<file path="config.mk">
export PLATFORM = asap7
export DESIGN_NAME = osd_string_scheduler
export DESIGN_NICKNAME = d
export VERILOG_FILES = /design/src/rtl/osd_pkg.sv /design/src/rtl/osd_glyph_addr.sv /design/src/rtl/osd_string_scheduler.sv
export SDC_FILE = /design/constraint.sdc
export NUM_CORES = 2
export LEC_CHECK = 0
export BUFFER_PORTS_ARGS = -buffer_cell BUFx2_ASAP7_75t_R
export CORE_ASPECT_RATIO = 1.2
export CORE_UTILIZATION = 40
export CORNER = BC
export DETAILED_ROUTE_END_ITERATION = 8
export GPL_TIMING_DRIVEN = 0
export SLEW_MARGIN = 20
export SYNTH_ARGS = -nofsm -noshare
export SYNTH_HDL_FRONTEND = slang
export SYNTH_HIERARCHICAL = 1
export SYNTH_MINIMUM_KEEP_SIZE = 0
export SYNTH_SLANG_ARGS = --single-unit
</file>
<file path="constraint.sdc">
# times in ps, capacitances in fF
create_clock -name pix_clk -period 320 [get_ports pix_clk]
set_input_delay 64 -clock pix_clk [delete_from_list [all_inputs] [get_ports pix_clk]]
set_output_delay 64 -clock pix_clk [all_outputs]
set_load 2 [all_outputs]
</file>
<file path="src/rtl/osd_pkg.sv">
// Shared parameters, derived widths, register selects and FSM states for the
// OSD string scheduler and its glyph address mapper.
package osd_pkg;

  localparam int PAGES         = 2;
  localparam int PNG_W         = 64;
  localparam int PNG_H         = 64;
  localparam int FRAME_W       = 640;
  localparam int FRAME_H       = 480;
  localparam int STRING_LENGTH = 60;
  localparam int DATA_WIDTH    = 24;
  localparam int CHAR_ENCODING = 12;
  localparam int CELL_W        = 8;
  localparam int CELL_H        = 16;
  localparam int CODE_W        = 8;

  localparam int ADDR_W = $clog2(PAGES * PNG_W * PNG_H);
  localparam int X_W    = $clog2(FRAME_W - 2) + 1;
  localparam int Y_W    = $clog2(FRAME_H - 2) + 1;
  localparam int IDX_W  = $clog2(STRING_LENGTH);

  localparam int GLYPHS_PER_ROW = PNG_W / CELL_W;
  localparam int GLYPH_ROWS     = PAGES * PNG_H / CELL_H;
  localparam int NUM_GLYPHS     = GLYPHS_PER_ROW * GLYPH_ROWS;

  // Bit-slice geometry: glyph index splits into row/column, each a power-of-2 shift.
  localparam int COL_W     = $clog2(GLYPHS_PER_ROW);
  localparam int GLYPH_W   = $clog2(NUM_GLYPHS);
  localparam int ROW_SHIFT = $clog2(PNG_W * CELL_H);
  localparam int COL_SHIFT = $clog2(CELL_W);

  localparam logic [2:0] CFG_X     = 3'd0;
  localparam logic [2:0] CFG_Y     = 3'd1;
  localparam logic [2:0] CFG_COLOR = 3'd2;
  localparam logic [2:0] CFG_CW    = 3'd3;
  localparam logic [2:0] CFG_CL    = 3'd4;
  localparam logic [2:0] CFG_EN    = 3'd5;

  typedef enum logic [1:0] {
    ST_IDLE     = 2'd0,
    ST_WAIT_SOF = 2'd1,
    ST_ACTIVE   = 2'd2,
    ST_BLANK    = 2'd3
  } osd_state_e;

endpackage

</file>
<file path="src/rtl/osd_glyph_addr.sv">
// Combinational mapping from character code to glyph base address in the atlas;
// out-of-range codes or string indices fall back to glyph 0.
module osd_glyph_addr
  import osd_pkg::*;
(
  input  logic [CODE_W-1:0] code_i,
  input  logic              idx_ok_i,
  output logic [ADDR_W-1:0] base_o
);

  logic [GLYPH_W-1:0] glyph_s;

  // Row = upper glyph bits, column = lower glyph bits; both scale by constant shifts.
  always_comb begin
    glyph_s = '0;
    if (idx_ok_i && (int'(code_i) < NUM_GLYPHS)) begin
      glyph_s = code_i[GLYPH_W-1:0];
    end else begin
      glyph_s = '0;
    end
    base_o = (ADDR_W'(glyph_s[GLYPH_W-1:COL_W]) << ROW_SHIFT)
           | (ADDR_W'(glyph_s[COL_W-1:0]) << COL_SHIFT);
  end

endmodule

</file>
<file path="src/rtl/osd_string_scheduler.sv">
// Double-buffered OSD string/config holder: shadow writes become active only at a
// frame boundary, and each character index is turned into a glyph base address.
module osd_string_scheduler
  import osd_pkg::*;
(
  input  logic                     pix_clk,
  input  logic                     rst_n,
  input  logic                     fval,
  input  logic [IDX_W-1:0]         char_count,
  input  logic                     wr_en,
  input  logic [IDX_W-1:0]         wr_addr,
  input  logic [CODE_W-1:0]        wr_data,
  input  logic                     cfg_wr,
  input  logic [2:0]               cfg_sel,
  input  logic [DATA_WIDTH-1:0]    cfg_data,
  input  logic                     commit_req,
  output logic [ADDR_W-1:0]        pattern_addr,
  output logic [DATA_WIDTH-1:0]    char_color,
  output logic [CHAR_ENCODING-1:0] char_width,
  output logic [CHAR_ENCODING-1:0] char_length,
  output logic [X_W-1:0]           start_x,
  output logic [Y_W-1:0]           start_y,
  output logic                     overlay_en,
  output logic                     commit_ack,
  output logic                     wr_err
);

  osd_state_e state_q, state_d;
  logic       pending_q, pending_d;
  logic       apply_s;
  logic       sel_q;
  logic [CODE_W-1:0] bank_q [2][STRING_LENGTH];

  logic [X_W-1:0]           sh_x_q, sh_x_d;
  logic [Y_W-1:0]           sh_y_q, sh_y_d;
  logic [DATA_WIDTH-1:0]    sh_color_q, sh_color_d;
  logic [CHAR_ENCODING-1:0] sh_cw_q, sh_cw_d;
  logic [CHAR_ENCODING-1:0] sh_cl_q, sh_cl_d;
  logic                     sh_en_q, sh_en_d;

  logic [X_W-1:0]           x_q;
  logic [Y_W-1:0]           y_q;
  logic [DATA_WIDTH-1:0]    color_q;
  logic [CHAR_ENCODING-1:0] cw_q, cl_q;
  logic                     en_q, ack_q, err_q;
  logic [ADDR_W-1:0]        addr_q;

  logic                wr_bad_s, cfg_bad_s, idx_ok_s;
  logic [IDX_W-1:0]    rd_idx_s;
  logic [CODE_W-1:0]   code_s;
  logic [ADDR_W-1:0]   glyph_base_s;

  assign wr_bad_s  = wr_en && (int'(wr_addr) >= STRING_LENGTH);
  assign cfg_bad_s = cfg_wr && (cfg_sel > CFG_EN);
  assign idx_ok_s  = int'(char_count) < STRING_LENGTH;
  assign rd_idx_s  = idx_ok_s ? char_count : '0;
  assign code_s    = bank_q[sel_q][rd_idx_s];

  osd_glyph_addr u_glyph_addr (
    .code_i   (code_s),
    .idx_ok_i (idx_ok_s),
    .base_o   (glyph_base_s)
  );

  // Shadow config next-state from host register writes.
  always_comb begin
    sh_x_d     = sh_x_q;
    sh_y_d     = sh_y_q;
    sh_color_d = sh_color_q;
    sh_cw_d    = sh_cw_q;
    sh_cl_d    = sh_cl_q;
    sh_en_d    = sh_en_q;
    if (cfg_wr) begin
      case (cfg_sel)
        CFG_X:     sh_x_d     = cfg_data[X_W-1:0];
        CFG_Y:     sh_y_d     = cfg_data[Y_W-1:0];
        CFG_COLOR: sh_color_d = cfg_data;
        CFG_CW:    sh_cw_d    = cfg_data[CHAR_ENCODING-1:0];
        CFG_CL:    sh_cl_d    = cfg_data[CHAR_ENCODING-1:0];
        CFG_EN:    sh_en_d    = cfg_data[0];
        default:   sh_en_d    = sh_en_q;
      endcase
    end else begin
      sh_en_d = sh_en_q;
    end
  end

  // Frame tracking FSM and commit arbitration; a commit never lands inside ACTIVE.
  always_comb begin
    state_d   = state_q;
    apply_s   = pending_q && (state_q != ST_ACTIVE) && !fval;
    pending_d = commit_req || (pending_q && !apply_s);
    case (state_q)
      ST_IDLE:     state_d = ST_IDLE;
      ST_WAIT_SOF: state_d = fval ? ST_ACTIVE : ST_WAIT_SOF;
      ST_ACTIVE:   state_d = fval ? ST_ACTIVE : ST_BLANK;
      ST_BLANK:    state_d = fval ? ST_ACTIVE : ST_BLANK;
      default:     state_d = ST_IDLE;
    endcase
    if (apply_s && !sh_en_d) begin
      state_d = ST_IDLE;
    end else if (apply_s && (state_q == ST_IDLE)) begin
      state_d = ST_WAIT_SOF;
    end else begin
      state_d = state_d;
    end
  end

  // Control, shadow config and active (output) registers.
  always_ff @(posedge pix_clk or negedge rst_n) begin
    if (!rst_n) begin
      state_q    <= ST_IDLE;
      pending_q  <= 1'b0;
      sel_q      <= 1'b0;
      sh_x_q     <= '0;
      sh_y_q     <= '0;
      sh_color_q <= '0;
      // Untouched width/length commit back to the native cell size.
      sh_cw_q    <= CHAR_ENCODING'(CELL_W);
      sh_cl_q    <= CHAR_ENCODING'(CELL_H);
      sh_en_q    <= 1'b0;
      x_q        <= '0;
      y_q        <= '1;
      color_q    <= '0;
      cw_q       <= CHAR_ENCODING'(CELL_W);
      cl_q       <= CHAR_ENCODING'(CELL_H);
      en_q       <= 1'b0;
      ack_q      <= 1'b0;
      err_q      <= 1'b0;
      addr_q     <= '0;
    end else begin
      state_q    <= state_d;
      pending_q  <= pending_d;
      sh_x_q     <= sh_x_d;
      sh_y_q     <= sh_y_d;
      sh_color_q <= sh_color_d;
      sh_cw_q    <= sh_cw_d;
      sh_cl_q    <= sh_cl_d;
      sh_en_q    <= sh_en_d;
      ack_q      <= apply_s;
      err_q      <= wr_bad_s || cfg_bad_s;
      addr_q     <= en_q ? glyph_base_s : '0;
      if (apply_s) begin
        sel_q   <= ~sel_q;
        x_q     <= sh_x_d;
        y_q     <= sh_en_d ? sh_y_d : '1;
        color_q <= sh_color_d;
        cw_q    <= sh_cw_d;
        cl_q    <= sh_cl_d;
        en_q    <= sh_en_d;
      end
    end
  end

  // String banks; the write target flips with sel_q on the same edge, so a
  // write coinciding with a commit ends up in the newly active bank.
  always_ff @(posedge pix_clk or negedge rst_n) begin
    if (!rst_n) begin
      for (int b = 0; b < 2; b++) begin
        for (int i = 0; i < STRING_LENGTH; i++) begin
          bank_q[b][i] <= '0;
        end
      end
    end else if (wr_en && !wr_bad_s) begin
      bank_q[~sel_q][wr_addr] <= wr_data;
    end
  end

  assign pattern_addr = addr_q;
  assign char_color   = color_q;
  assign char_width   = cw_q;
  assign char_length  = cl_q;
  assign start_x      = x_q;
  assign start_y      = y_q;
  assign overlay_en   = en_q;
  assign commit_ack   = ack_q;
  assign wr_err       = err_q;

endmodule

</file>
==> impl_metrics.ini <==
[cells_and_area]
drive_above_1_share_pct = 25.5
fin_area_um2 = 970
final_cell_count_no_fill = 7667
fin_util_pct = 46.0
nNetsFinal = 7207
area_growth_pct = 14.4
diodes = 0

[place]
dpl.hpwl_um = 23600
placed_area_um2 = 925
post-place-ws_ps = -116
routabilityCongestion = 0.712
dp_cells = 7488
io_buffers = 124

[route]
drtPass1Iterations = 6
drt-total-wl_um = 32400
first_iter_violations = 2024
postRouteAntennaNets = 0
wl_per_cell_um = 4.23
via_per_inst = 8.76
drc_errors = 0
num_vias = 67138

[grt]
first_global_vias = 55213
grt_pass1_wl_um = 42600
overflow = 0
grt_max_degree = 99
grt_usage_pct = 16.1

[timing]
rsz0062_at_grt = yes
relSlewSlack_pct = 21.1
finalHoldWorstSlack_ps = 8.76
period_share_pct = 109
setup_slack_ps = -28.4
tns_ps = -190
slew_viol_final = 0
hold_viol_final = 0
period_minus_slack_ps = 348
fmax_mhz = 2870
fin_skew_ps = 13.0
tightest_slew_ps = 252
setup_viol_count_final = 21

[power]
pwr-share-comb_pct = 37.5
p_switching_mw = 7.11
cellPowerDensity_mw_per_mm2 = 21000
p_int_mw = 13.3
static-leakage-power_nw = 509
vdd_ir_drop_max_uv = 8300
pwr-share-clk_pct = 23.5
p_sw_share_pct = 34.8
seqPwrFrac_pct = 39.0
power_mw = 20.4

[synthesis]
postSynthCellCount = 5761
ys_seq_elements = 1119
yosysUniqueCellTypes = 42
synthArstFlopShare_pct = 100
ys_warn_count = 33
synth-seq-area-share_pct = 50.0
syn_area_um2 = 848
syn_avg_cell_area_um2 = 0.147
ys.flop_type = DFFASRHQNx1

[clocking]
clkTransAtPathRegs_ps = 20
cts_tree = done
clk_path_buf_depth = 3
clk_latency_ps = 86
numClockSinks = 1119
cts_buffers = 58
htreeDepth = 2
clk_root_buffer_cell = BUFx16f

[die]
core_area_mm2 = 0.00211
dieArea_mm2 = 0.00231
ios = 138
die_x_um = 44.0
rows = 186
initial_core_util_pct = 40.2
fp.dieH_um = 52.4

[critical_path]
cp-start-kind = register
crit_required_ps = 390
critPathMostFrequentCell = BUFx6f
worst-path-buf-inv = 5
slowest_delay_ps = 44
worst_path_max_delay_cell = DFFASRHQNx1
worstPathMaxFanout = 10
worstPathArrival_ps = 419
worstSetupPathType = reg2reg
crit_chain = BUFx6f > INVx8 > BUFx6f > BUFx3 > BUFx4f > NAND2x1 > OA211x2 > OA31x2 > AO221x1 > AO21x1 > AO32x1 > AND3x2 > AND2x4
worst_setup_path_end_kind = register
crit_family = compound AO/OA/AOI/OAI gates

[outcome]
status = complete, but fails checks
failed_checks = negative setup slack

[job]
cap_viol_max_count = 0

[min_path]
hold_class = in2reg
## Yosys cell counts (all sizes together), types with 75 or more instances
cell       count  share of area (%)
NAND2        462                4.8
AND3         189                2.0
AND2         283                2.9
NOR2         718                7.4
BUF          549                4.9
AO221         75                1.3
OA211        180                2.5
AOI21         98                1.3
DFFASRHQN   1119                 50
INV          306                1.6
OA21         375                4.5
AO21        1053                 11
## final cells by class
class	instances	area, um^2
flip-flops and latches	1119	424
tie cells	1126	49.3
well taps	466	13.6
clock buffers	80	29.0
plain buffers	547	47.7
inverters	306	13.5
multi-input cells	3785	371
clock inverters	27	3.21
fillers	10543	1140
repair buffers	211	19.4
## path summary, 6_finish.rpt
kind	slack, ps	to	startpoint	depth (start not counted)
max	-28	pattern_addr[12]	sel_q	13
min	9	bank_q[42]	wr_data[2]	2
max reg2reg	-28	pattern_addr[12]	sel_q	13
min reg2reg	39	bank_q[96]	bank_q[96]	1
max in group asynchronous	49	bank_q[329]	rst_n	7
min in group asynchronous	11	bank_q[630]	rst_n	4
## cell usage in the layout, fill, tap and decap left out, types with 7 or more instances in the layout
master | synthesis | final
OA21x2 | 375 | 375
OR2x2 | 21 | 21
TIEHIx1 | 1 | 1119
NAND2x1 | 461 | 460
INVx1 | 306 | 305
INVx4 | 0 | 11
DFFASRHQNx1 | 1119 | 1119
AOI21x1 | 98 | 98
AO22x1 | 13 | 9
BUFx16f | 0 | 18
BUFx12f | 2 | 24
OA211x2 | 180 | 180
OA222x2 | 7 | 7
BUFx6f | 4 | 29
TIELOx1 | 1 | 7
AND3x1 | 183 | 183
BUFx2 | 506 | 604
AOI211x1 | 50 | 50
AO221x1 | 75 | 75
NOR2x1 | 716 | 716
AO21x1 | 1053 | 1053
OA33x2 | 15 | 15
AO32x1 | 25 | 25
BUFx3 | 34 | 71
BUFx24 | 0 | 54
OA221x2 | 44 | 44
OR3x1 | 57 | 57
BUFx4f | 3 | 20
INVx3 | 0 | 7
BUFx12 | 0 | 9
BUFx8 | 0 | 9
OAI21x1 | 60 | 60
OR4x1 | 15 | 15
AND2x2 | 283 | 277
OA31x2 | 16 | 16
## what timing repair did
action,CTS,global route
setup endpoints to repair,299,17
hold buffers,55,0
gates resized for setup,217,12
hold endpoints to repair,148,0
setup buffers,14,3
pin swaps,10,10
cloned,2,0
## registers in the layout, indices dropped and copies added, names as in the netlist, 2 cells and up
name and cells:
bank_q 960, char_color 24, sh_color_q 24, pattern_addr 13, char_length 12, char_width 12, sh_cl_q 12, sh_cw_q 12
sh_x_q 11, start_x 11, sh_y_q 10, start_y 10, state_q 2
## power by group through the flow
stage	Combinational (mW)	Clock (mW)	Sequential, mW
2_1_floorplan	5.33	0	7.91
3_3_place_gp	6.95	0	8.62
3_5_place_dp	7.01	0	8.06
4_1_cts	7.49	4.79	7.95
5_1_grt	7.82	4.94	8.02
6_report	7.65	4.81	7.97
## metal layers
layer / up-vias / wire length [um] / track usage [%]
M1: 21085 / - / -
M2: 38427 / 9510 / 32.7
M3: 6688 / 15500 / 32.7
M4: 874 / 5180 / 7.61
M5: 53 / 2000 / 6.10
M6: 11 / 76 / 0.235
M7: - / 98 / 0.400
## cell families (layout without fill, tap and decap cells)
logic type	Yosys count	count (layout)	synth area share [%]
AO/OA/AOI/OAI	2023	2023	25.2
other	2	1126	0.0103
AND/OR/NAND/NOR	1761	1761	18.3
flip-flops	1119	1119	50.0
XOR/XNOR	1	1	0.0189
buffers and inverters	855	1171	6.45
## worst reg2reg max path, stage delays in order (launching register included)
cell and delay, ps:
DFFASRHQNx1 44, BUFx6f 18, INVx8 18, BUFx6f 30, BUFx3 20, BUFx4f 20, NAND2x1 30, OA211x2 22
OA31x2 20, AO221x1 24, AO21x1 21, AO32x1 26, AND3x2 23, AND2x4 16
(Power assumes the default switching activity.)
